### src/rtl/pipe_hazard_ctrl_pkg.sv
// Shared types and constants for the pipeline interlock controller.
// No logic, no latency.
// No flow control.
package pipe_hazard_ctrl_pkg;

    // Controller FSM encoding; the values are visible on o_ctrl_state.
    typedef enum logic [1:0] {
        ST_RUN   = 2'd0,
        ST_RAW   = 2'd1,
        ST_MEMW  = 2'd2,
        ST_FLUSH = 2'd3
    } ctrl_state_t;

    // Architectural zero register: never written, never pending.
    localparam logic [4:0] REG_ZERO = 5'd0;
    localparam int         NUM_REGS = 32;

endpackage

### src/rtl/pipe_hazard_ctrl_scoreboard.sv
// Per-register count of in-flight writes with two source read ports and a destination-full port.
// Reads are combinational; updates land on the next clock edge.
// No flow control; issue is gated upstream by the hazard logic.
module pipe_hazard_ctrl_scoreboard
    import pipe_hazard_ctrl_pkg::*;
#(
    parameter int CNT_W     = 2,
    parameter bit WB_BYPASS = 1'b1
) (
    input  logic       i_clk,
    input  logic       i_rst_n,
    input  logic       i_inc_vld,
    input  logic [4:0] i_inc_sel,
    input  logic       i_dec_vld,
    input  logic [4:0] i_dec_sel,
    input  logic [4:0] i_rs1_sel,
    input  logic [4:0] i_rs2_sel,
    input  logic [4:0] i_rd_sel,
    output logic       o_rs1_pend,
    output logic       o_rs2_pend,
    output logic       o_rd_full
);

    localparam logic [CNT_W-1:0] CNT_MAX = '1;
    localparam logic [CNT_W-1:0] CNT_ONE = CNT_W'(1);

    logic [CNT_W-1:0] r_cnt     [NUM_REGS];
    logic [CNT_W-1:0] w_cnt_nxt [NUM_REGS];
    logic [CNT_W-1:0] w_rs1_cnt;
    logic [CNT_W-1:0] w_rs2_cnt;
    logic             w_rs1_byp;
    logic             w_rs2_byp;
    logic             w_dec_err;

    // Next count per register: simultaneous inc/dec cancel, saturate at both ends.
    always_comb begin
        for (int i = 0; i < NUM_REGS; i++) begin
            w_cnt_nxt[i] = r_cnt[i];
            if (i != 0) begin
                if (i_inc_vld && (i_inc_sel == 5'(i)) && !(i_dec_vld && (i_dec_sel == 5'(i)))) begin
                    if (r_cnt[i] != CNT_MAX) w_cnt_nxt[i] = r_cnt[i] + CNT_ONE;
                end else if (i_dec_vld && (i_dec_sel == 5'(i)) && !(i_inc_vld && (i_inc_sel == 5'(i)))) begin
                    if (r_cnt[i] != '0) w_cnt_nxt[i] = r_cnt[i] - CNT_ONE;
                end
            end
        end
    end

    // Counter array register.
    always_ff @(posedge i_clk or negedge i_rst_n) begin
        if (!i_rst_n) begin
            for (int i = 0; i < NUM_REGS; i++) r_cnt[i] <= '0;
        end else begin
            r_cnt <= w_cnt_nxt;
        end
    end

    // Source lookups; a write retiring in W this cycle already satisfies one pending count.
    always_comb begin
        w_rs1_cnt  = r_cnt[i_rs1_sel];
        w_rs2_cnt  = r_cnt[i_rs2_sel];
        w_rs1_byp  = WB_BYPASS && i_dec_vld && (i_dec_sel == i_rs1_sel);
        w_rs2_byp  = WB_BYPASS && i_dec_vld && (i_dec_sel == i_rs2_sel);
        o_rs1_pend = (i_rs1_sel != REG_ZERO) && (w_rs1_byp ? (w_rs1_cnt > CNT_ONE) : (w_rs1_cnt != '0));
        o_rs2_pend = (i_rs2_sel != REG_ZERO) && (w_rs2_byp ? (w_rs2_cnt > CNT_ONE) : (w_rs2_cnt != '0));
        o_rd_full  = (i_rd_sel != REG_ZERO) && (r_cnt[i_rd_sel] == CNT_MAX);
        w_dec_err  = i_dec_vld && (i_dec_sel != REG_ZERO) && (r_cnt[i_dec_sel] == '0)
                     && !(i_inc_vld && (i_inc_sel == i_dec_sel));
    end

    // A writeback for a register with nothing in flight means the pipe lost track of an instruction.
    a_no_dec_underflow: assert property (@(posedge i_clk) disable iff (!i_rst_n) !w_dec_err);

endmodule

### src/rtl/pipe_hazard_ctrl.sv
// Interlock controller: stalls D on RAW/WAW, freezes on memory busy, flushes F/D and D/A on taken branch.
// Hold/flush/fire are combinational from state and inputs; state and stall count are registered.
// Memory busy outranks branch, which outranks flush drain, which outranks hazards.
module pipe_hazard_ctrl
    import pipe_hazard_ctrl_pkg::*;
#(
    parameter int CNT_W     = 2,
    parameter int FLUSH_CYC = 2,
    parameter bit WB_BYPASS = 1'b1
) (
    input  logic        i_clk,
    input  logic        i_rst_n,
    input  logic        i_d_valid,
    input  logic [4:0]  i_d_rs1,
    input  logic [4:0]  i_d_rs2,
    input  logic        i_d_use_rs1,
    input  logic        i_d_use_rs2,
    input  logic [4:0]  i_d_rd,
    input  logic        i_d_is_wb,
    input  logic        i_a_br_taken,
    input  logic        i_c_mem_busy,
    input  logic        i_w_is_wb,
    input  logic [4:0]  i_w_write_sel,
    output logic        o_d_fire,
    output logic        o_f_hold,
    output logic        o_d_hold,
    output logic        o_da_bubble,
    output logic        o_fd_flush,
    output logic        o_da_flush,
    output logic [1:0]  o_ctrl_state,
    output logic [31:0] o_stall_count
);

    localparam int FC_W = $clog2(FLUSH_CYC + 1);

    ctrl_state_t r_state;
    ctrl_state_t w_state_nxt;
    logic [FC_W-1:0] r_flush_cnt;
    logic [FC_W-1:0] w_flush_nxt;
    logic [31:0]     r_stall_cnt;
    logic            w_rs1_pend;
    logic            w_rs2_pend;
    logic            w_rd_full;
    logic            w_haz;
    logic            w_inc_vld;

    assign w_haz = i_d_valid && ((i_d_use_rs1 && w_rs1_pend) || (i_d_use_rs2 && w_rs2_pend)
                                 || (i_d_is_wb && w_rd_full));
    assign w_inc_vld = o_d_fire && i_d_is_wb && (i_d_rd != REG_ZERO);

    pipe_hazard_ctrl_scoreboard #(
        .CNT_W     (CNT_W),
        .WB_BYPASS (WB_BYPASS)
    ) u_sb (
        .i_clk      (i_clk),
        .i_rst_n    (i_rst_n),
        .i_inc_vld  (w_inc_vld),
        .i_inc_sel  (i_d_rd),
        .i_dec_vld  (i_w_is_wb),
        .i_dec_sel  (i_w_write_sel),
        .i_rs1_sel  (i_d_rs1),
        .i_rs2_sel  (i_d_rs2),
        .i_rd_sel   (i_d_rd),
        .o_rs1_pend (w_rs1_pend),
        .o_rs2_pend (w_rs2_pend),
        .o_rd_full  (w_rd_full)
    );

    // Prioritised pipe control and next-state; outputs are forced quiet while reset is held.
    always_comb begin
        w_state_nxt = r_state;
        w_flush_nxt = r_flush_cnt;
        o_d_fire    = 1'b0;
        o_f_hold    = 1'b0;
        o_d_hold    = 1'b0;
        o_da_bubble = 1'b0;
        o_fd_flush  = 1'b0;
        o_da_flush  = 1'b0;
        if (i_rst_n) begin
            if (i_c_mem_busy) begin
                o_f_hold    = 1'b1;
                o_d_hold    = 1'b1;
                w_state_nxt = ST_MEMW;
            end else if (i_a_br_taken) begin
                o_fd_flush  = 1'b1;
                o_da_flush  = 1'b1;
                w_flush_nxt = FC_W'(FLUSH_CYC);
                w_state_nxt = ST_FLUSH;
            end else if (r_state == ST_FLUSH) begin
                o_da_bubble = 1'b1;
                w_flush_nxt = r_flush_cnt - FC_W'(1);
                if (r_flush_cnt <= FC_W'(1)) w_state_nxt = ST_RUN;
            end else if (w_haz) begin
                o_f_hold    = 1'b1;
                o_d_hold    = 1'b1;
                o_da_bubble = 1'b1;
                w_state_nxt = ST_RAW;
            end else begin
                o_d_fire    = i_d_valid;
                o_da_bubble = !i_d_valid;
                w_state_nxt = ST_RUN;
            end
        end
    end

    // FSM state and flush drain counter.
    always_ff @(posedge i_clk or negedge i_rst_n) begin
        if (!i_rst_n) begin
            r_state     <= ST_RUN;
            r_flush_cnt <= '0;
        end else begin
            r_state     <= w_state_nxt;
            r_flush_cnt <= w_flush_nxt;
        end
    end

    // Saturating count of cycles where D had work but could not issue.
    always_ff @(posedge i_clk or negedge i_rst_n) begin
        if (!i_rst_n) begin
            r_stall_cnt <= '0;
        end else if (i_d_valid && !o_d_fire && (r_stall_cnt != 32'hFFFF_FFFF)) begin
            r_stall_cnt <= r_stall_cnt + 32'd1;
        end
    end

    assign o_ctrl_state  = r_state;
    assign o_stall_count = r_stall_cnt;

endmodule
### config.mk
export PLATFORM = ihp-sg13g2
export DESIGN_NAME = pipe_hazard_ctrl
export DESIGN_NICKNAME = d
export VERILOG_FILES = /design/src/rtl/pipe_hazard_ctrl_pkg.sv /design/src/rtl/pipe_hazard_ctrl_scoreboard.sv /design/src/rtl/pipe_hazard_ctrl.sv
export SDC_FILE = /design/constraint.sdc
export NUM_CORES = 1
export LEC_CHECK = 0
export BUFFER_PORTS_ARGS = -buffer_cell sg13g2_buf_1
export CORE_MARGIN = 24
export CORE_UTILIZATION = 56
export DETAILED_ROUTE_END_ITERATION = 10
export GPL_ROUTABILITY_DRIVEN = 0
export PLACE_DENSITY = 0.79
export REMOVE_ABC_BUFFERS = 1
export SYNTH_ARGS = -nofsm -noshare
export SYNTH_HDL_FRONTEND = slang
export SYNTH_SLANG_ARGS = --single-unit
### constraint.sdc
create_clock -name i_clk -period 2.28 [get_ports i_clk]
set_clock_uncertainty 0.15 [all_clocks]
set_input_delay 0.342 -clock i_clk [delete_from_list [all_inputs] [get_ports i_clk]]
set_output_delay 0.342 -clock i_clk [all_outputs]
set_load 0.05 [all_outputs]
==> results.yml, run 1 <==
sta:
  drv_fanout: 1
  fin_crit_sh: 1.02
  finalHoldViolations: 0
  clock.fmax_mhz: 429
  finalMaxSlewViolations: 0
  tightest_slew_ps: 377
  rsz0062_at_grt: "yes"
  finalCriticalPeriod_ps: 2330
  setup_viol: 4
  worst_slack_ps: -50.7
  max_slew_margin: 0.850
routing:
  first_pass_iters: 4
  routedWlPerCell_um: 28.5
  num_vias: 7616
  viasPerCell: 6.76
  wirelength_metal2_mm: 16.1
  wl_mm: 32.1
  drtIter0Drc: 726
  drc: 0
  wl_metal3_mm: 13.7
  metal4_length_mm: 2.27
  postRouteAntennaNets: 0
run_status:
  status: "finished with violations"
  violations: "max-fanout violations, negative setup slack"
yosys:
  syn_area_per_cell_um2: 14.7
  ys_seq_area_frac: 0.332
  synthCells: 983
  yosys_warnings: 1
  synth_seq_cells: 98
  synthDistinctLibCells: 33
  synth-simple-area-share: 0.293
  synthXorXnorAreaFrac: 0.0462
  synth.area.mux_share: 0.130
  synth_top_flop_cell: "dfrbpq_1"
  synth_area_mm2: 0.0144
  synth_comb_area_leader: "simple AND/OR/NAND/NOR gates"
  synth_compound_area_frac: 0.104
die:
  start_util: 0.581
  taps: 0
  pin_count: 69
  core-area_mm2: 0.0248
  dieWidth_um: 209
  dieArea_mm2: 0.0435
  die_y_um: 209
  rows: 41
layout:
  diodes: 0
  finish.utilization: 0.665
  synthToLayoutAreaGrowth_pct: 14.4
  nNetsFinal: 1143
  drive_above_1_share: 0.115
  final_cell_area_mm2: 0.0165
  stdcell_count: 1126
  fillers: 1210
grt:
  antenna_found_initial: 0
  grt_pass1_vias: 7201
  gr-usage-metal2: 0.251
  busiest_layer: "Metal2"
  use_metal3: 0.149
  grt_pass1_wl_mm: 49.4
  grt.total_usage: 0.0983
  gr-total-overflow: 0
  gr-usage-metal4: 0.00461
  grt_max_degree: 17
job:
  max-cap-violations: 0
placed_design:
  portBuffers: 68
  dp_slack_ps: -187
  hpwl_mm: 24.9
  dpl_cell_area_mm2: 0.0154
  dpl.cell_count: 1078
pwr:
  powerDensity_mw_per_mm2: 297
  power.leakage_nw: 623
  vdd_drop_max_uv: 4160
  total_power_mw: 4.90
worst_setup_path:
  cp-end-kind: "primary output"
  critPathMaxFanout: 3
  startpoint_type: "primary input"
  cp.arrival_ps: 1840
  path_class: "primary input to primary output"
  crit_required_ps: 1790
cts:
  numCtsBuffers: 17
  root_buffer: "buf_8"
  clk_pin_slew_ps: 30
  cts_sinks: 98
  clock_path_buffers: 2
  cts.htree.levels: 4
  cts.hold.buffers_added: 0
  cts_tree: "built"
  clk_latency_ps: 300
min_path:
  hold_class: "flip-flop to flip-flop"
-- cell type report --
| cell class | count | area (um^2) | area share |
|---|---|---|---|
| clock inverters | 14 | 76.2 | 0.00461 |
| multi-input cells | 729 | 8410 | 0.509 |
| clock buffers | 17 | 749 | 0.0453 |
| repair buffers | 232 | 2260 | 0.137 |
| flip-flops and latches | 98 | 4840 | 0.293 |
| inverters | 36 | 198 | 0.0120 |
-- critical path, stage by stage --
cell,delay (ps)
buf_1,100
xnor2_1,110
nand4_1,180
buf_2,140
o21ai_1,100
a21oi_1,80
a221oi_1,190
buf_1,120
and3_2,150
nor3_2,40
o21ai_1,130
inv_2,70
buf_8,100
-- Yosys cell counts (all sizes together), types with 24 or more instances --
master	instances	area share
nand4	24	0.018
nand2b	49	0.031
and2	49	0.031
dfrbpq	98	0.33
nor2	67	0.034
buf	120	0.080
a21oi	48	0.030
nor3	42	0.027
nand3b	28	0.025
xnor2	39	0.039
mux4	39	0.10
nand2	102	0.051
nand3	27	0.017
inv	36	0.014
o21ai	93	0.058
-- state kept, by name, summed over array words and instances (netlist names) --
register	flops
o_ctrl_state	2
r_flush_cnt	2
o_stall_count	32
u_sb.r_cnt	62
-- cell usage in the layout (no fill, tap or decap), drive strengths merged --
cell and instances:
or3 2, buf 249, nand2 102, inv 50
nand3 27, nand4 24, a21oi 48, o21ai 93
mux4 39, nand2b 49, xnor2 39, and4 3
and2 49, nor2b 22, nor4 19, nand3b 28
dfrbpq 98, or2 15, a21o 2, nor2 67
xor2 7, mux2 22, and3 6, a221oi 5
nor3 42, a22oi 12, or4 7
-- routing by layer --
metal,up-vias,share of wire
Metal1,3763,-
Metal2,3462,0.50
Metal4,2,0.071
Metal3,389,0.43
Metal5,-,0.00037
-- timing repair --
item | 4_1_cts | 5_1_grt
setup endpoints to repair | 4 | 43
gates resized for setup | 25 | 25
pin swaps | 7 | 18
setup buffers | 13 | 4
-- stage by stage --
step / TNS, ps / hold slack [ps]
2_1_floorplan: -47680 / 135
3_3_place_gp: -2920 / 130
3_5_place_dp: -6020 / 134
4_1_cts: -16.9 / 124
5_1_grt: -1390 / 149
6_report: -195 / 139
-- power breakdown --
part,internal (mW),switching [mW],total (mW)
Sequential,2.46,0.0834,2.55
Combinational,0.323,0.399,0.723
Clock,1.07,0.566,1.64
Total,3.86,1.05,4.90
-- cell families (layout without fill, tap and decap cells) --
logic type                after synthesis  count (layout)
and+or+nand+nor                       462             462
AOI/OAI and AO/OA                     160             160
buffers and inverters                 156             299
DFF                                    98              98
muxes                                  61              61
xor gates and xnor gates               46              46
-- final timing paths --
path                                          startpoint                       endpoint  slack, ps  cells after the start
hold / removal             o_stall_count[12]$_DFFE_PN0P_  o_stall_count[12]$_DFFE_PN0P_        140                      1
max in group asynchronous                        i_rst_n  o_stall_count[12]$_DFFE_PN0P_        560                      6
setup / recovery                              i_d_rs2[1]                       o_f_hold        -50                     13
min in group asynchronous                        i_rst_n     u_sb.r_cnt[31]$_DFFE_PN0P_        620                      3
setup reg to reg              u_sb.r_cnt[51]$_DFFE_PN0P_     u_sb.r_cnt[57]$_DFFE_PN0P_         40                     14
hold reg to reg            o_stall_count[12]$_DFFE_PN0P_  o_stall_count[12]$_DFFE_PN0P_        140                      1
(Power assumes the default switching activity.)
==> inputs of run 2 (changes only) <==
CORE_UTILIZATION = 45   (was 56)
PLACE_DENSITY = 0.66   (was 0.79)
==> run 2 against run 1 <==
Effect of this change:
- the run still ends with max-fanout violations, negative setup slack unresolved
- sequential share of layout area decreased by 0.43 points
- combinational power increased by 2.9%
- power increased by 0.63%
- clock-buffer cell count unchanged
- cell count increased by 2.9%
- worst hold slack got worse by 2.5 ps
- non-clock buffer count increased by 33
- clock power about the same
- setup slack got worse by 62 ps
- largest power group unchanged
- utilization decreased by 12 points
==> results.yml, run 2 (synthesis results as in run 1) <==
job:
  max-cap-violations: 0
grt:
  grt_pass1_vias: 7182
  grt_max_degree: 17
  grt_pass1_wl_mm: 49.7
  gr-total-overflow: 0
  antenna_found_initial: 0
  grt.total_usage: 0.0830
worst_setup_path:
  cp.arrival_ps: 1900
  critPathMaxFanout: 3
  startpoint_type: "flip-flop"
  crit_required_ps: 1790
  cp-end-kind: "primary output"
  path_class: "flip-flop to primary output"
placed_design:
  hpwl_mm: 25.6
  dpl.cell_count: 1094
  portBuffers: 68
layout:
  largest_register_ffs: 62
  layout_common_cells: "buf_1, nand2_1, o21ai_1"
  synthToLayoutAreaGrowth_pct: 16.6
  fillers: 1771
  stdcell_count: 1159
  nNetsFinal: 1176
  largest_register: "u_sb.r_cnt"
  final_common_cell: "buf_1"
  drive_above_1_share: 0.122
  diodes: 0
cts:
  cts_tree: "built"
  clock_path_buffers: 2
  clk_latency_ps: 310
  cts.hold.buffers_added: 0
  numCtsBuffers: 17
  root_buffer: "buf_8"
  clk_pin_slew_ps: 30
  cts.htree.levels: 4
  cts_sinks: 98
die:
  start_util: 0.464
  dieArea_mm2: 0.0516
  core-area_mm2: 0.0311
  dieWidth_um: 227
  taps: 0
  rows: 46
  die_y_um: 227
  pin_count: 69
sta:
  finalCriticalPeriod_ps: 2390
  finalMaxSlewViolations: 0
  max_slew_margin: 0.840
  setup_viol: 4
  fin_crit_sh: 1.05
  tightest_slew_ps: 401
  drv_fanout: 1
  finalHoldViolations: 0
  clock.fmax_mhz: 418
  worst_slack_ps: -113
  rsz0062_at_grt: "yes"
pwr:
  total_power_mw: 4.94
  powerDensity_mw_per_mm2: 293
  power.leakage_nw: 986
  vdd_drop_max_uv: 10600
routing:
  wl_mm: 32.8
  drtIter0Drc: 430
  postRouteAntennaNets: 0
  viasPerCell: 6.41
  routedWlPerCell_um: 28.3
  first_pass_iters: 5
  drc: 0
  num_vias: 7426
run_status:
  status: "finished with violations"
  violations: "max-fanout violations, negative setup slack"
min_path:
  hold_class: "primary input to flip-flop"
-- run 2: layer usage --
layer | up-vias | wire length (um) | GRT usage
Metal1 | 3831 | - | -
Metal2 | 3416 | 16900 | 0.199
Metal3 | 177 | 14700 | 0.136
Metal4 | 2 | 1290 | 0.00408
Metal5 | - | 7 | 0
-- run 2: report_power, final --
| part | switching (mW) | internal [mW] |
|---|---|---|
| registers | 0.0817 | 2.47 |
| clock network | 0.572 | 1.07 |
| logic | 0.407 | 0.337 |
-- run 2: critical path, cell delays in order, from the launching register on --
cell and delay [ps]:
dfrbpq_2 190, and2_1 70, mux4_1 240, a221oi_1 260
nor4_2 90, a221oi_1 170, buf_1 110, and3_2 160
nor3_2 50, o21ai_1 110, inv_2 70, buf_8 90
-- run 2: worst paths after layout --
kind,start,endpoint,slack [ps],depth (start not counted)
worst max-delay path,u_sb.r_cnt[49]$_DFFE_PN0P_,o_f_hold,-110,11
worst min-delay path,i_a_br_taken,r_flush_cnt[0]$_DFFE_PN0P_,140,2
worst min register to register,o_stall_count[4]$_DFFE_PN0P_,o_stall_count[4]$_DFFE_PN0P_,140,1
max in group asynchronous,i_rst_n,u_sb.r_cnt[25]$_DFFE_PN0P_,480,7
min in group asynchronous,i_rst_n,u_sb.r_cnt[33]$_DFFE_PN0P_,330,2
worst max register to register,u_sb.r_cnt[49]$_DFFE_PN0P_,u_sb.r_cnt[46]$_DFFE_PN0P_,0,13
-- run 2: cell type report --
type / count / area [um^2] / share of cell area
Multi-Input combinational cell: 729 / 8400 / 0.499
Sequential cell: 98 / 4860 / 0.288
Timing Repair Buffer: 265 / 2550 / 0.152
Clock buffer: 17 / 749 / 0.0445
Inverter: 36 / 198 / 0.0117
Clock inverter: 14 / 76.2 / 0.00453
-- run 2: per-stage QoR --
stage | setup TNS [ps] | hold WS (ps) | worst slack (ps) | util | instance area, um^2
finish | -331 | 137 | -113 | 0.541 | 16800
CTS | -66.3 | 105 | -33.4 | 0.528 | 16400
floorplan | -47680 | 135 | -1300 | - | 13300
global placement | -6350 | 129 | -188 | 0.496 | 15400
global route | -1150 | 130 | -186 | 0.541 | 16800
detailed placement | -11250 | 136 | -235 | 0.496 | 15400
-- run 2: repair_timing --
| item | 4_1_cts | 5_1_grt |
|---|---|---|
| resized for setup | 18 | 47 |
| pin swaps | 8 | 18 |
| setup buffers | 13 | 21 |
| setup endpoints to repair | 4 | 48 |
==> inputs of run 3 (changes only) <==
CORE_ASPECT_RATIO = 0.9   (was not set)
REMOVE_ABC_BUFFERS = not set   (was 1)
==> run 3 against run 2 <==
Effect of this change:
- the run still ends with max-fanout violations, negative setup slack unresolved
- first-iteration DRC count increased by 1.9%
- utilization shrank 0.41 points
- design area about the same
- largest cell class unchanged
- largest power group unchanged
==> results.yml, run 3 (synthesis results as in run 1) <==
run_status:
  status: "finished with violations"
  violations: "max-fanout violations, negative setup slack"
sta:
  finalSetupTns_ps: -151
  finalMaxSlewViolations: 0
  worst_slack_ps: -45.8
  tightest_slew_ps: 469
  rsz0062_at_grt: "yes"
  finalHoldViolations: 0
  setup_viol: 4
  max_slew_margin: 0.813
  finalHoldWorstSlack_ps: 130
  finalCriticalPeriod_ps: 2330
  drv_fanout: 1
  clock.fmax_mhz: 430
  fin_crit_sh: 1.02
placed_design:
  portBuffers: 68
  hpwl_mm: 26.0
  dpl_cell_area_mm2: 0.0154
  dp_slack_ps: -167
  dpl.cell_count: 1084
grt:
  grt_pass1_wl_mm: 49.8
  antenna_found_initial: 0
  grt_max_degree: 17
  grt.total_usage: 0.0835
  grt_pass1_vias: 7276
  gr-total-overflow: 0
die:
  dieArea_mm2: 0.0516
  start_util: 0.460
  die_y_um: 218
  core-area_mm2: 0.0314
  rows: 44
  taps: 0
  dieWidth_um: 237
  pin_count: 69
cts:
  cts_tree: "built"
  clk_pin_slew_ps: 30
  clock_path_buffers: 2
  root_buffer: "buf_8"
  cts.hold.buffers_added: 0
  cts_sinks: 98
  cts.htree.levels: 4
  numCtsBuffers: 17
  clk_latency_ps: 310
routing:
  wl_mm: 33.0
  drtIter0Drc: 438
  postRouteAntennaNets: 0
  viasPerCell: 6.51
  drc: 0
  first_pass_iters: 5
  routedWlPerCell_um: 28.6
  num_vias: 7505
layout:
  fillers: 1735
  final_common_cell: "buf_1"
  largest_register: "u_sb.r_cnt"
  largest_register_ffs: 62
  stdcell_count: 1152
  synthToLayoutAreaGrowth_pct: 16.6
  diodes: 0
  nNetsFinal: 1169
  final_cell_area_mm2: 0.0168
  drive_above_1_share: 0.147
  layout_common_cells: "buf_1, nand2_1, o21ai_1"
  finish.utilization: 0.537
job:
  max-cap-violations: 0
min_path:
  holdPathStages: 2
  hold_class: "primary input to flip-flop"
worst_setup_path:
  crit_required_ps: 1790
  crit_chain: "buf_2, buf_8, mux4_1, and2_1, a221oi_1, o21ai_1, a221oi_1, nand4_1, buf_4, buf_8, nor2_2, buf_8"
  max_stage_delay_ps: 240
  cp.arrival_ps: 1830
  cp-end-kind: "primary output"
  cpMostUsedCell: "buf_8"
  cp.depth: 12
  slowest_stage: "mux4_1"
  cp_top_family: "buffers and inverters"
  path_class: "primary input to primary output"
  reg2regPathDepth: 13
  critPathMaxFanout: 5
  startpoint_type: "primary input"
  path_buf_inv: 5
yosys:
  synth_nets: 1012
pwr:
  total_power_mw: 4.90
  powerDensity_mw_per_mm2: 291
  vdd_drop_max_uv: 7200
  power.leakage_nw: 1020
run 3: cell types whose count changed in the layout (fill, tap and decap cells not counted), sizes merged:
cell  previous run  this run
buf            282       275
run 3: power by group:
part	internal [mW]	switching (mW)	total [mW]
Combinational	0.330	0.402	0.732
Sequential	2.47	0.0829	2.55
Clock	1.07	0.552	1.62
run 3: path summary, 6_finish.rpt:
| kind | from | to | slack [ps] |
|---|---|---|---|
| worst max-delay path | i_d_rs2[2] | o_d_fire | -50 |
| worst min-delay path | i_a_br_taken | r_flush_cnt[0]$_DFFE_PN0P_ | 130 |
| worst max register to register | u_sb.r_cnt[16]$_DFFE_PN0P_ | u_sb.r_cnt[46]$_DFFE_PN0P_ | 50 |
| worst min register to register | o_stall_count[12]$_DFFE_PN0P_ | o_stall_count[12]$_DFFE_PN0P_ | 140 |
| max in group asynchronous | i_rst_n | u_sb.r_cnt[24]$_DFFE_PN0P_ | 540 |
| min in group asynchronous | i_rst_n | u_sb.r_cnt[39]$_DFFE_PN0P_ | 370 |
run 3: timing repair:
item / in CTS / in global routing
pin swaps: 14 / 14
setup endpoints to repair: 4 / 37
setup buffers: 15 / 22
resized for setup: 57 / 27
run 3: cell type report:
type / count / area, um^2 / share of cell area
sequential: 98 / 4880 / 0.290
inverter: 36 / 198 / 0.0117
clock inverter: 14 / 76.2 / 0.00452
clock buffer: 17 / 749 / 0.0445
multi-input combinational: 729 / 8380 / 0.497
timing repair buffer: 258 / 2560 / 0.152
run 3: metal layers:
metal	vias to the layer above	GRT usage	routed length, um
Metal4	0	0.00133	1420
Metal5	-	0	0
Metal3	236	0.142	15300
Metal2	3452	0.195	16200
Metal1	3817	-	-
